**src/rtl/score_display_mux_if.sv**
```systemverilog
// Load/convert handshake bundle for score_display_mux.
// master drives value+load; slave returns busy+overflow.
interface score_display_mux_if #(
  parameter int BIN_W = 16
);
  logic [BIN_W-1:0] value;
  logic             load;
  logic             busy;
  logic             overflow;

  modport master (
    output value,
    output load,
    input  busy,
    input  overflow
  );

  modport slave (
    input  value,
    input  load,
    output busy,
    output overflow
  );
endinterface

```
**src/rtl/score_display_mux.sv**
```systemverilog
// Binary score -> BCD (double-dabble) -> multiplexed 7-seg display.
// Ports: clk, reset (sync, active-high), bus (slave), an, seg, dp.
module score_display_mux #(
  parameter int NUM_DIGITS    = 4,
  parameter int BIN_W         = 16,
  parameter int REFRESH_DIV   = 100000,
  parameter int BLANK_LEADING = 1
) (
  input  logic                  clk,
  input  logic                  reset,
  score_display_mux_if.slave    bus,
  output logic [NUM_DIGITS-1:0] an,
  output logic [6:0]            seg,
  output logic                  dp
);

  localparam int SW = 4 * NUM_DIGITS;
  localparam int CW = $clog2(BIN_W + 1);
  localparam int RW = $clog2(REFRESH_DIV);
  localparam int IW = (NUM_DIGITS > 1) ? $clog2(NUM_DIGITS) : 1;

  localparam logic [1:0] IDLE    = 2'd0;
  localparam logic [1:0] CONVERT = 2'd1;
  localparam logic [1:0] COMMIT  = 2'd2;

  localparam logic [CW-1:0] CNT_LAST = CW'(BIN_W - 1);
  localparam logic [RW-1:0] REF_LAST = RW'(REFRESH_DIV - 1);
  localparam logic [IW-1:0] IDX_LAST = IW'(NUM_DIGITS - 1);

  localparam logic [NUM_DIGITS-1:0] AN_RST = ~(NUM_DIGITS'(1));

  localparam logic [6:0] SEG_ZERO  = 7'b0000001;
  localparam logic [6:0] SEG_DASH  = 7'b1111110;
  localparam logic [6:0] SEG_BLANK = 7'b1111111;

  logic [1:0]       state;
  logic [BIN_W-1:0] cap;
  logic [CW-1:0]    cnt;
  logic [SW-1:0]    scratch;
  logic [SW-1:0]    adj;
  logic             pend;
  logic [SW-1:0]    disp;
  logic             ovf;

  logic [RW-1:0]    rcnt;
  logic [IW-1:0]    idx;

  logic [NUM_DIGITS-1:0] zero_above;
  logic [3:0]            cur;
  logic                  blank;
  logic [NUM_DIGITS-1:0] nxt_an;
  logic [6:0]            nxt_seg;

  function automatic logic [6:0] seg_of(
    input logic [3:0] d
  );
    logic [6:0] s;
    case (d)
      4'd0:    s = 7'b0000001;
      4'd1:    s = 7'b1001111;
      4'd2:    s = 7'b0010010;
      4'd3:    s = 7'b0000110;
      4'd4:    s = 7'b1001100;
      4'd5:    s = 7'b0100100;
      4'd6:    s = 7'b0100000;
      4'd7:    s = 7'b0001111;
      4'd8:    s = 7'b0000000;
      4'd9:    s = 7'b0000100;
      default: s = SEG_BLANK;
    endcase
    return s;
  endfunction

  // Add-3 correction ahead of the shift.
  always_comb begin
    adj = scratch;
    for (int k = 0; k < NUM_DIGITS; k++) begin
      if (scratch[4*k +: 4] >= 4'd5)
        adj[4*k +: 4] = scratch[4*k +: 4] + 4'd3;
    end
  end

  always_ff @(posedge clk) begin
    if (reset) begin
      state   <= IDLE;
      cap     <= '0;
      cnt     <= '0;
      scratch <= '0;
      pend    <= 1'b0;
      disp    <= '0;
      ovf     <= 1'b0;
    end else begin
      case (state)
        IDLE: begin
          if (bus.load) begin
            cap     <= bus.value;
            cnt     <= '0;
            scratch <= '0;
            pend    <= 1'b0;
            state   <= CONVERT;
          end
        end
        CONVERT: begin
          // A 1 leaving the top nibble means the
          // value needs more digits than we have.
          scratch <= {adj[SW-2:0], cap[BIN_W-1]};
          pend    <= pend | adj[SW-1];
          cap     <= cap << 1;
          cnt     <= cnt + 1'b1;
          if (cnt == CNT_LAST)
            state <= COMMIT;
        end
        COMMIT: begin
          disp  <= scratch;
          ovf   <= pend;
          state <= IDLE;
        end
        default: state <= IDLE;
      endcase
    end
  end

  always_ff @(posedge clk) begin
    if (reset) begin
      rcnt <= '0;
      idx  <= '0;
    end else if (rcnt == REF_LAST) begin
      rcnt <= '0;
      if (idx == IDX_LAST)
        idx <= '0;
      else
        idx <= idx + 1'b1;
    end else begin
      rcnt <= rcnt + 1'b1;
    end
  end

  // zero_above[k]: digits k..top are all zero.
  always_comb begin
    logic all_zero;
    all_zero   = 1'b1;
    zero_above = '0;
    for (int k = NUM_DIGITS - 1; k >= 0; k--) begin
      all_zero      = all_zero & (disp[4*k +: 4] == 4'd0);
      zero_above[k] = all_zero;
    end
  end

  always_comb begin
    cur   = disp[4*idx +: 4];
    blank = (BLANK_LEADING != 0) && !ovf
            && (idx != '0) && zero_above[idx];
    nxt_an = '1;
    if (!blank)
      nxt_an[idx] = 1'b0;
    if (ovf)
      nxt_seg = SEG_DASH;
    else if (blank)
      nxt_seg = SEG_BLANK;
    else
      nxt_seg = seg_of(cur);
  end

  always_ff @(posedge clk) begin
    if (reset) begin
      an  <= AN_RST;
      seg <= SEG_ZERO;
    end else begin
      an  <= nxt_an;
      seg <= nxt_seg;
    end
  end

  assign bus.busy     = (state != IDLE);
  assign bus.overflow = ovf;
  assign dp           = 1'b1;

endmodule

```
**src/flat_wrapper.sv**
```systemverilog
// flat-port wrapper written by rule: the top's interface ports become plain ports
module score_display_mux_flat 
#(
  parameter int NUM_DIGITS    = 4,
  parameter int BIN_W         = 16,
  parameter int REFRESH_DIV   = 100000,
  parameter int BLANK_LEADING = 1
)
  (clk, reset, an, seg, dp, bus_value, bus_load, bus_busy, bus_overflow);
  score_display_mux_if #(.BIN_W(BIN_W)) bus_i ();
  input  logic clk;
  input  logic reset;
  output logic [NUM_DIGITS-1:0] an;
  output logic [6:0] seg;
  output logic dp;
  input wire logic [$bits(bus_i.value)-1:0] bus_value;
  input wire logic [$bits(bus_i.load)-1:0] bus_load;
  output wire logic [$bits(bus_i.busy)-1:0] bus_busy;
  output wire logic [$bits(bus_i.overflow)-1:0] bus_overflow;
  assign bus_i.value = bus_value;
  assign bus_i.load = bus_load;
  assign bus_busy = bus_i.busy;
  assign bus_overflow = bus_i.overflow;
  score_display_mux #(.NUM_DIGITS(NUM_DIGITS), .BIN_W(BIN_W), .REFRESH_DIV(REFRESH_DIV), .BLANK_LEADING(BLANK_LEADING)) u_core (.clk(clk), .reset(reset), .bus(bus_i), .an(an), .seg(seg), .dp(dp));
endmodule
```
**config.mk**
```make
export PLATFORM = ihp-sg13g2
export DESIGN_NAME = score_display_mux_flat
export DESIGN_NICKNAME = d
export VERILOG_FILES = /design/src/rtl/score_display_mux_if.sv /design/src/rtl/score_display_mux.sv /design/src/flat_wrapper.sv
export SDC_FILE = /design/constraint.sdc
export NUM_CORES = 1
export LEC_CHECK = 0
export BUFFER_PORTS_ARGS = -buffer_cell sg13g2_buf_4
export CAP_MARGIN = 20
export CORE_ASPECT_RATIO = 1.75
export CORE_MARGIN = 20
export CORE_UTILIZATION = 45
export CTS_CLUSTER_DIAMETER = 100
export DETAILED_ROUTE_END_ITERATION = 16
export PLACE_DENSITY = 0.69
export SKIP_LAST_GASP = 1
export SLEW_MARGIN = 20
export SYNTH_ARGS = -nofsm -noshare
export SYNTH_HDL_FRONTEND = slang
export SYNTH_SLANG_ARGS = --single-unit
```
**constraint.sdc**
```tcl
create_clock -name clk -period 1 [get_ports clk]
set_input_delay 0.2 -clock clk [delete_from_list [all_inputs] [get_ports clk]]
set_output_delay 0.2 -clock clk [all_outputs]
set_load 0.005 [all_outputs]
```
; ---- Word level (Yosys, flattened, before mapping)
; Memories as Yosys holds them, arrays and structs flattened.
; Index checks and enable logic that the tools add are counted.
[word_totals]
reg_bits = 87
romBits = 112
input_bits = 19
output_inout_bits = 14
elab_cells = 78
n_memories = 1
[op_classes]
addsub = 7
n_lt_le_gt_ge = 6
eq_ne = 7
shift = 1
muxes = 23
bitwise_logic = 5
reduce_logical = 16
[memory_table]
columns = name, depth, width, rd, rd_clocked_by_memory_dff, write_ports, line_no
row1 = (name not given), 16, 7, 1, 0, 0, score_display_mux.sv:58  ; case (d)
[ops]
columns = op, count
row1 = $pmux 16 s2, 2
row2 = $mux 16, 2
row3 = $add 17x1->17 const B, 1
row4 = $eq 17x17->1 const B, 1
row5 = $add 4x2->4 const B, 4
row6 = $ge 4x3->1 const B, 4
row7 = $logic_not 4->1, 4
row8 = $mux 4, 4
row9 = $shiftx 16x5->4, 1
row10 = $mux 7, 2
row11 = $pmux 5 s2, 1
row12 = $mux 2, 3
row13 = $reduce_bool 2->1, 3
row14 = $add 5x1->5 const B, 1
row15 = $eq 5x4->1 const B, 1
row16 = $mux 5, 1
row17 = $eq 2x2->1 const B, 2
row18 = $mux 1, 4
row19 = $not 4->4, 1
row20 = $pmux 2 s2, 1
row21 = $reduce_and 2->1, 2
row22 = $reduce_or 2->1, 2
row23 = $and 1x1->1, 3
row24 = $logic_and 1x1->1, 3
row25 = other kinds (12), 12

; ---- Depth between registers and ports, before layout
; Gate-level depths: netlist of the first run.
[logic_depth]
ltp_word = 9
depth_mapped = 8
depth_no_buf = 5

; ---- Least setup slack after synthesis of the first run
; OpenSTA, ideal clock, no wires.
[synth_path]
kind = register to register
startpoint = register u_core.idx[0]
endpoint = register u_core.seg[6]
setup_time_ns = 0.126
arrival_ns = 0.979
required_time_ns = 0.874
slack_ns = -0.105
stages_incl_launch_ff = 9
n_path_buf = 3
period_less_slack_ns = 1.105
cell_sequence = dfrbpq_1 -> buf_16 -> mux4_1 -> buf_8 -> and2_1 -> buf_8 -> a21oi_2 -> a21o_1 -> a21oi_2
[synth_via]
elab_chain_len = 5
elab_cells_between_ends = 9
classes_between = shift: 1 / mux: 4 / reduce/logical: 3 / memory: 1
[synth_lines]
columns = item, line_no
row1 = start: declaration, score_display_mux.sv:46  ; logic [IW-1:0] idx;
row2 = start signal: assignment, score_display_mux.sv:132  ; idx <= idx + 1'b1;
row3 = branches (longest 3 deep; another with $mem_v2 16x7), n/a
row4 = $mux 7 (*), score_display_mux.sv:158  ; else if (blank)
row5 = $mux 7 (*), score_display_mux.sv:156  ; if (ovf)
row6 = end signal: assignment, score_display_mux.sv:170  ; seg <= nxt_seg;
row7 = end: declaration, score_display_mux.sv:13  ; output logic [6:0] seg,
; Mark *: on every way between the ends. The select of a mux whose other input is x is not followed.
; A chain may end at the register's enable or synchronous reset.

; ---- Worst setup path after layout of the first run
[layout_path]
startpoint = register u_core.idx[0]
endpoint = register u_core.seg[5]
; Same word-level chain as after synthesis.

==> results of run 1 <==
[cell usage after synthesis (2+ instances only)]
cell,number
buf_2,15
a21o_1,6
nand2_1,82
a22oi_1,16
dfrbpq_1,87
nand3_1,11
inv_1,12
nor3_2,2
nor2_2,2
and2_1,2
nor3_1,15
or2_1,3
buf_4,5
o21ai_1,25
nand2b_1,3
buf_1,20
a21oi_1,70
mux4_1,4
xnor2_1,14
nor4_1,5
nor2_1,71
nand4_1,8
a21oi_2,2
buf_8,7
nor2b_1,2
xor2_1,8
and3_1,2
[path summary, 6_finish.rpt]
kind                                                  from                           end  slack, ps  cells after the start
worst max-delay path            u_core.idx[0]$_SDFFE_PP0P_      u_core.seg[5]$_SDFF_PP0_        -90                      6
worst max register to register  u_core.idx[0]$_SDFFE_PP0P_      u_core.seg[5]$_SDFF_PP0_        -90                      6
worst min-delay path                                 reset    u_core.cnt[4]$_SDFFE_PP0P_        130                      3
worst min register to register  u_core.cnt[4]$_SDFFE_PP0P_  u_core.state[1]$_SDFFE_PP0P_        300                      1
[layer usage]
metal	vias up	part of all wire	GRT usage
Metal5	-	0	0
Metal3	81	0.34	0.0772
Metal1	2115	-	-
Metal4	0	0.031	0
Metal2	1693	0.63	0.188
[cells in the final DEF (no fill, tap or decap), drive strengths merged, types with 2 or more instances in the layout]
cell    count
nor4        6
inv        22
o21ai      25
and3        2
a21oi      72
dfrbpq     87
nor2b       3
and2        2
nand2      83
tiehi      88
nor3       17
a22oi      16
buf       172
xor2        8
mux4        4
a21o        6
or2         3
nor2       73
nand4       8
nand2b      3
nand3      11
xnor2      14
[stage by stage]
step                 util  area, sq um  std cells
floorplan               -         8900        595
global route        0.617        11000        728
CTS                 0.601        10700        714
finish              0.617        11000        728
global placement    0.535         9510        661
detailed placement  0.536         9530        663
[final cells by class]
type | count | share of cell area
Clock buffer | 23 | 0.0723
Clock inverter | 9 | 0.00446
Inverter | 13 | 0.00827
Multi-Input combinational cell | 359 | 0.322
Sequential cell | 87 | 0.391
Tie cell | 88 | 0.0582
Timing Repair Buffer | 149 | 0.144
[where the power goes]
part	total (mW)	internal, mW	switching, mW
logic	0.376	0.168	0.208
clock network	3.61	2.49	1.12
registers	4.79	4.76	0.0231
[registers in the layout, summed over array words and instances (netlist names)]
signal               cells
u_core.rcnt             17
u_core.cap              16
u_core.disp             16
u_core.scratch          16
u_core.seg               7
u_core.cnt               5
u_core.an                4
u_core.idx               2
u_core.state             2
u_core.bus.overflow      1
u_core.pend              1
[cells by family (layout without fill, tap and decap cells)]
family / Yosys count / count (layout) / share of synthesized area
DFF: 87 / 87 / 0.516
xor gates and xnor gates: 22 / 22 / 0.0386
muxes: 4 / 4 / 0.0184
buffers and inverters: 61 / 194 / 0.0771
AOI/OAI and AO/OA: 119 / 119 / 0.138
other: 1 / 88 / 0.000878
and+or+nand+nor: 214 / 214 / 0.211
[worst max-delay path: cells and delay by family (launching register included)]
kind,cells,cell delay (ps)
AO/OA/AOI/OAI,3,250
buffers and inverters,1,120
AND/OR/NAND/NOR,1,40
flip-flops,1,240
multiplexers,1,300
[repair_timing]
item                                    in CTS  in global routing
gates resized for setup                     40                 38
endpoints found under the setup margin      33                 51
setup buffers                               19                 14
gates cloned                                 0                  0
pin swaps                                   19                 30
==> flow_summary.toml, run 1 <==
[cells_and_area]
seqCellArea_sq_um = 4290
n_antenna_cell = 0
final_layout_size_suffix_gt1_frac = 0.216
nNetsFinal = 734
area_delta_synth_final_pct = 32.8
nFillCells = 922
multiInputGateArea_sq_um = 3530

[synthesis]
yosysSeqAreaShare = 0.516
synth_top_area_share = 0.516
netlist_area_sq_um = 8260
synthFlopType = "dfrbpq_1"
ys_seq_elements = 87
synthesis.yosys.warnings = 1
ys_top_cells_by_area = "dfrbpq_1 (52%), a21oi_1 (7.7%), nand2_1 (7.2%)"
syn-instance-count = 508
ys_types = 36
syn_area_per_cell_sq_um = 16.3
yosys.area.top_type = "dfrbpq_1"

[sta]
tns_ps = -875
max_slew.worst_pin.slew_ps = 227
hold_viol = 0
worst_slack_ps = -90.8
min_period_ps = 1090
drv_fanout = 1
timing.hold.ws_ps = 132
rsz0062_at_grt = "true"
relSlewSlack = 0.910
max_freq_mhz = 917
fin_crit_sh = 1.09
drv_slew = 0
final-setup-viol-count = 24
skew_ps = 6.21

[die]
die_h_um = 219
dieWidth_um = 142
dieArea_sq_um = 31200
rows = 46
taps = 0
start_util = 0.465
fp.coreArea_sq_um = 17800
io_pins = 33

[pwr]
power_density_nw_per_um2 = 799
cellLeakagePower_nw = 493
max-vdd-ir-drop_v = 0.0172
p_total_mw = 8.77

[drt]
route.detailed.drc = 0
ant_nets = 0
wire_per_inst_um = 19.7
wl_um = 14400
dr.pass1.iters = 4
via_count = 3889
via_per_inst = 5.34
dr.first_iter.drc_count = 187
wl_metal2_um = 9090
wl_metal3_um = 4830
dr_wl_metal4_um = 443

[run]
max_cap_viol_count = 0

[placed_design]
dp_slack_ps = -98.4
portBuffers = 31
place_congestion = 0.499
dp.final_hpwl_um = 10300

[clocking]
cts_tree = "done"
clk_path_buf_depth = 2
cts_hold_buf = 0
clk_latency_ps = 300
numCtsBuffers = 17
htreeDepth = 4
clkTransAtPathRegs_ps = 30
cts-root-buf = "buf_8"
cts_sinks = 87

[global_routing]
first_global_vias = 3651
grt_usage = 0.0634
grt_first_pass_wirelength_um = 22200
antenna_found_initial = 0
grt_max_degree = 17
grt_overflow = 0

[worst_setup_path]
required_ps = 1170
cpMaxStageDelayCell = "mux4_1"
start_kind = "register"
worstPathCellList = "mux4_1 > buf_2 > nand2_2 > a21o_1 > o21ai_1 > a21oi_1"
path_max_fanout = 5
arrival_ps = 1260
worstSetupPathType = "register to register"
cpPeakStageDelay_ps = 300
end_kind = "register"

[hold_path]
hp-class = "input pin to register"

[run_status]
status = "complete, but fails checks"
violations = "fanout limit, setup timing"
(Power assumes the default switching activity.)
==> run 2, diff against run 1 <==
--- a/config.mk
+++ b/config.mk
@@ -7,7 +7,7 @@
 export LEC_CHECK = 0
 export BUFFER_PORTS_ARGS = -buffer_cell sg13g2_buf_4
 export CAP_MARGIN = 20
-export CORE_ASPECT_RATIO = 1.75
+export CORE_ASPECT_RATIO = 0.8
 export CORE_MARGIN = 20
 export CORE_UTILIZATION = 45
 export CTS_CLUSTER_DIAMETER = 100
==> run 2 against run 1 <==
Fmax hardly changed; sequential cell count did not move; sequential power is essentially flat; the run still ends with fanout limit, setup timing unresolved; non-clock buffer count decreased by 10; largest power group unchanged; sequential share of layout area about the same; first-iteration DRC count fell by 16%.
==> flow_summary.toml, run 2 (same netlist as run 1, synthesis figures left out) <==
[run_status]
status = "complete, but fails checks"
violations = "fanout limit, setup timing"

[pwr]
max-vdd-ir-drop_v = 0.0133
cellLeakagePower_nw = 498
p_total_mw = 8.78
power_density_nw_per_um2 = 800

[global_routing]
grt_first_pass_wirelength_um = 23600
first_global_vias = 3947
grt_overflow = 0
grt_usage = 0.0645
grt_max_degree = 17
antenna_found_initial = 0

[cells_and_area]
final_cell_mix = "tiehi (88), nand2_1 (79), dfrbpq_1 (75)"
n_antenna_cell = 0
postLayoutCellArea_sq_um = 11000
final_layout_size_suffix_gt1_frac = 0.203
top_register = "u_core.rcnt"
largest_reg_flops = 17
nNetsFinal = 724
final_common_cell = "tiehi"
area_delta_synth_final_pct = 32.7

[die]
die_h_um = 161
dieWidth_um = 192
start_util = 0.466
dieArea_sq_um = 30900
rows = 31
taps = 0
fp.coreArea_sq_um = 17700
io_pins = 33

[placed_design]
placed_area_sq_um = 9590
place_congestion = 0.458
dp.final_hpwl_um = 10200
portBuffers = 31

[sta]
max_slew.worst_pin.slew_ps = 168
drv_fanout = 1
rsz0062_at_grt = "true"
fin_crit_sh = 1.09
hold_viol = 0
final-setup-viol-count = 22
tns_ps = -1220
drv_slew = 0
max_freq_mhz = 918
worst_slack_ps = -89.8
timing.hold.ws_ps = 79.2
min_period_ps = 1090
relSlewSlack = 0.933
skew_ps = 4.66

[clocking]
clkTransAtPathRegs_ps = 30
clk_path_buf_depth = 2
clk_latency_ps = 290
cts_hold_buf = 0
cts_sinks = 87
cts_tree = "done"
cts-root-buf = "buf_8"
numCtsBuffers = 17
htreeDepth = 4

[drt]
via_count = 3913
route.detailed.drc = 0
via_per_inst = 5.45
dr.first_iter.drc_count = 157
ant_nets = 0
dr.pass1.iters = 4
wl_um = 14400
wire_per_inst_um = 20.0

[worst_setup_path]
cpMaxStageDelayCell = "mux4_1"
crit_buf_inv = 1
crit_family = "multiplexers"
worstPathCellList = "mux4_1 > buf_8 > nor2_2 > a21oi_2 > nor3_1 > a21oi_1"
reg2reg_depth = 6
arrival_ps = 1260
worstSetupPathType = "register to register"
crit_cells = 6
required_ps = 1170
start_kind = "register"
r2r_end = "u_core.seg[1]$_SDFF_PP0_"
cpPeakStageDelay_ps = 320
r2r_slack_ps = -90
path_max_fanout = 5
end_kind = "register"
timing.rr.start = "u_core.idx[0]$_SDFFE_PP0P_"

[hold_path]
min_from = "reset"
hp-class = "input pin to register"
min_to = "u_core.an[0]$_SDFF_PP0_"
holdPathStages = 2

[run]
max_cap_viol_count = 0
run 2: repair_timing:
item | CTS | global route
resized for setup | 25 | 45
pin swaps | 18 | 16
setup buffers | 15 | 13
endpoints found under the setup margin | 34 | 58
run 2: area by class of cell:
class                      instances  area, sq um
fill                             889         6750
sequential                        87         4280
multi-input combinational        359         3510
timing repair buffer             139         1620
clock buffer                      23          793
tie                               88          639
inverter                          13         79.8
clock inverter                     9         49.0
run 2: power by group:
part	total, mW	internal [mW]	switching, mW
sequential	4.79	4.76	0.0232
combinational	0.375	0.173	0.202
clock	3.62	2.49	1.13
run 2: worst max-delay path by stage:
stage                                    start                   endpoint
floorplan           u_core.idx[0]$_SDFFE_PP0P_   u_core.seg[6]$_SDFF_PP0_
global placement    u_core.idx[0]$_SDFFE_PP0P_   u_core.seg[3]$_SDFF_PP0_
detailed placement   u_core.rcnt[3]$_SDFF_PP0_  u_core.rcnt[8]$_SDFF_PP0_
CTS                 u_core.idx[0]$_SDFFE_PP0P_   u_core.seg[5]$_SDFF_PP0_
global route        u_core.idx[0]$_SDFFE_PP0P_   u_core.seg[3]$_SDFF_PP0_
finish              u_core.idx[0]$_SDFFE_PP0P_   u_core.seg[1]$_SDFF_PP0_
run 2: per-stage QoR:
stage | util | setup WS (ps) | instances
floorplan | - | -74.7 | 595
global placement | 0.541 | -42.4 | 660
detailed placement | 0.541 | -88.3 | 660
CTS | 0.602 | -59.0 | 707
global route | 0.619 | -120 | 718
finish | 0.619 | -89.8 | 718
run 2: metal layers:
| metal | wire (um) | track usage | part of all wire | up-vias |
|---|---|---|---|---|
| Metal5 | 8 | 0 | 0.00056 | - |
| Metal4 | 503 | 0.000145 | 0.035 | 2 |
| Metal3 | 5640 | 0.0953 | 0.39 | 109 |
| Metal2 | 8220 | 0.171 | 0.57 | 1702 |
| Metal1 | - | - | - | 2100 |
==> run 3, diff against run 2 <==
--- a/config.mk
+++ b/config.mk
@@ -5,6 +5,7 @@
 export SDC_FILE = /design/constraint.sdc
 export NUM_CORES = 1
 export LEC_CHECK = 0
+export ABC_AREA = 1
 export BUFFER_PORTS_ARGS = -buffer_cell sg13g2_buf_4
 export CAP_MARGIN = 20
 export CORE_ASPECT_RATIO = 0.8
@@ -12,7 +13,7 @@
 export CORE_UTILIZATION = 45
 export CTS_CLUSTER_DIAMETER = 100
 export DETAILED_ROUTE_END_ITERATION = 16
-export PLACE_DENSITY = 0.69
+export PLACE_DENSITY = 0.7
 export SKIP_LAST_GASP = 1
 export SLEW_MARGIN = 20
 export SYNTH_ARGS = -nofsm -noshare
==> constraint.sdc (replaced) <==
create_clock -name clk -period 1 [get_ports clk]
set_input_delay 0.2 -clock clk [delete_from_list [all_inputs] [get_ports clk]]
set_output_delay 0.2 -clock clk [all_outputs]
set_load 0.01 [all_outputs]
==> run 3 against run 2 <==
The flow still finishes with violations (fanout limit, setup timing); die area fell by 6.2%; worst hold slack improved by 35 ps; utilization rose by 3.7 points; power barely moved; critical endpoint is now u_core.rcnt[16]$_SDFF_PP0_.
==> flow_summary.toml, run 3 <==
[drt]
via_count = 3892
dr.first_iter.drc_count = 192
wire_per_inst_um = 18.9
dr.pass1.iters = 4
ant_nets = 0
wl_metal2_um = 7890
route.detailed.drc = 0
wl_um = 14000
dr_wl_metal4_um = 471
wl_metal3_um = 5660
via_per_inst = 5.24

[cells_and_area]
postLayoutCellArea_sq_um = 10800
final_cell_mix = "buf_1 (97), tiehi (88), dfrbpq_1 (77)"
n_antenna_cell = 0
seqCellArea_sq_um = 4280
area_delta_synth_final_pct = 41.8
fin_util = 0.656
largest_reg_flops = 17
multiInputGateArea_sq_um = 3090
top_register = "u_core.rcnt"
nFillCells = 816
final_layout_size_suffix_gt1_frac = 0.211
nNetsFinal = 749
stdcell_count = 743
final_common_cell = "buf_1"

[sta]
relSlewSlack = 0.888
drv_fanout = 1
max_freq_mhz = 644
min_period_ps = 1550
final-setup-viol-count = 25
max_slew.worst_pin.slew_ps = 282
fin_crit_sh = 1.55
drv_slew = 0
worst_slack_ps = -552
rsz0062_at_grt = "true"
skew_ps = 3.51
hold_viol = 0

[synthesis]
ys_top_cells_by_area = "dfrbpq_1 (56%), a21oi_1 (9.1%), o21ai_1 (5.5%)"
synth_top_area_share = 0.561
syn-instance-count = 489
synthTopCellsByCount = "dfrbpq_1 (87), a21oi_1 (76), nor2_1 (55), inv_1 (52), nand2_1 (50)"
netlist_area_sq_um = 7600
syn_area_per_cell_sq_um = 15.5
synthFlopType = "dfrbpq_1"
yosysSeqAreaShare = 0.561
ys_types = 26
synth_xor_area_frac = 0.00191
yosys.area.top_type = "dfrbpq_1"
synth_most_common_cell = "dfrbpq_1"
synth_comb_area_leader = "simple AND/OR/NAND/NOR gates"
synthesis.yosys.warnings = 1
synth-simple-area-share = 0.207
synth_mux_area_frac = 0
ys_seq_elements = 87
synth_compound_area_frac = 0.168

[global_routing]
grt_first_pass_wirelength_um = 22500
first_global_vias = 3910
antenna_found_initial = 0
grt_usage = 0.0671
grt_overflow = 0
grt_max_degree = 17

[worst_setup_path]
arrival_ps = 1730
path_max_fanout = 3
timing.rr.start = "u_core.rcnt[1]$_SDFF_PP0_"
startpoint = "u_core.rcnt[1]$_SDFF_PP0_"
end_kind = "register"
worstSetupPathType = "register to register"
cpMaxStageDelayCell = "dfrbpq_1"
worstPathCellList = "nand2_2 > nor3_2 > nand4_1 > buf_2 > nor3_2 > nand4_1 > nor3_2 > buf_1 > buf_1 > nand4_1 > nand2_1 > nor2b_2"
r2r_slack_ps = -550
r2r_end = "u_core.rcnt[16]$_SDFF_PP0_"
critPathCapture = "u_core.rcnt[16]$_SDFF_PP0_"
cpPeakStageDelay_ps = 190
required_ps = 1180
start_kind = "register"
reg2reg_depth = 12

[hold_path]
hp-class = "input pin to register"
holdPathStages = 3

[pwr]
p_seq_frac = 0.547
combinationalPowerShare = 0.040
swShare = 0.156
p_clk_frac = 0.414
p_sw_mw = 1.37
power_density_nw_per_um2 = 814
cellLeakagePower_nw = 426
p_total_mw = 8.78
internal_power_mw = 7.41
max-vdd-ir-drop_v = 0.0113

[die]
dieArea_sq_um = 29000
rows = 30
dieWidth_um = 185
io_pins = 33
start_util = 0.462
die_h_um = 156
fp.coreArea_sq_um = 16400
taps = 0

[clocking]
cts_tree = "done"
cts_sinks = 87
numCtsBuffers = 17
clk_path_buf_depth = 2
clkTransAtPathRegs_ps = 30
cts_hold_buf = 0
cts-root-buf = "buf_8"
clk_latency_ps = 300
htreeDepth = 4

[placed_design]
portBuffers = 31
dp.final_hpwl_um = 10000
dp_slack_ps = -393
dp_cells = 690
placed_area_sq_um = 9500
place_congestion = 0.458

[run_status]
violations = "fanout limit, setup timing"
status = "complete, but fails checks"

[run]
max_cap_viol_count = 0
[run 3: cell count changes after synthesis, sizes merged, moves of 5 or more]
cell	delta
o21ai	+21
a22oi	-7
xor2	-8
nor2	-18
nand2b	+5
inv	+40
xnor2	-13
nand2	-32
nor2b	+18
buf	-26
nor3	+7
[run 3: stage by stage]
stage          TNS (ps)  hold WS [ps]
2_1_floorplan     -2660           246
3_3_place_gp      -4630           274
6_report          -8630           114
4_1_cts           -6250           106
3_5_place_dp      -5800           279
5_1_grt          -11020           101
[run 3: area by class of cell]
cell class	count	share of cell area
repair buffers	157	0.147
clock inverters	9	0.00454
flip-flops and latches	87	0.397
inverters	53	0.0320
tie cells	88	0.0592
clock buffers	23	0.0735
multi-input cells	326	0.287
[run 3: kinds of logic (layout without fill, tap and decap cells)]
| logic type | Yosys count | count (layout) |
|---|---|---|
| and+or+nand+nor | 188 | 188 |
| other | 1 | 88 |
| xor gates and xnor gates | 1 | 1 |
| buffers and inverters | 75 | 242 |
| AOI/OAI and AO/OA | 137 | 137 |
| DFF | 87 | 87 |
[run 3: how the worst min path moves through the flow]
stage,from,end,slack (ps)
detailed placement,u_core.cnt[1]$_SDFFE_PP0P_,u_core.cnt[1]$_SDFFE_PP0P_,280
global placement,u_core.cnt[2]$_SDFFE_PP0P_,u_core.cnt[2]$_SDFFE_PP0P_,270
global route,bus_value[0],u_core.cap[0]$_SDFFE_PP0P_,100
CTS,bus_value[0],u_core.cap[0]$_SDFFE_PP0P_,110
finish,bus_value[0],u_core.cap[0]$_SDFFE_PP0P_,110
floorplan,u_core.rcnt[0]$_SDFF_PP0_,u_core.rcnt[0]$_SDFF_PP0_,250
[run 3: worst max-delay path, delay by kind of cell, from the launching register on]
kind,cells,cell delay [ps]
buffers and inverters,3,310
flip-flops,1,190
AND/OR/NAND/NOR,9,940
[run 3: repair_timing]
| action | CTS | global route |
|---|---|---|
| endpoints found under the setup margin | 35 | 57 |
| setup buffers | 10 | 15 |
| pin swaps | 9 | 18 |
| gates cloned | 0 | 0 |
| gates resized for setup | 21 | 45 |
[run 3: power by group through the flow]
stage | logic, mW | registers, mW | clock network [mW]
finish | 0.347 | 4.80 | 3.63
global route | 0.388 | 4.80 | 3.82
CTS | 0.331 | 4.80 | 3.70
detailed placement | 0.321 | 4.84 | 0
global placement | 0.315 | 4.84 | 0
floorplan | 0.182 | 4.83 | 0
[run 3: per-layer routing]
metal | share of wire | track usage
Metal3 | 0.40 | 0.102
Metal2 | 0.56 | 0.174
Metal4 | 0.034 | 0.00142
Metal5 | 0.00078 | 0
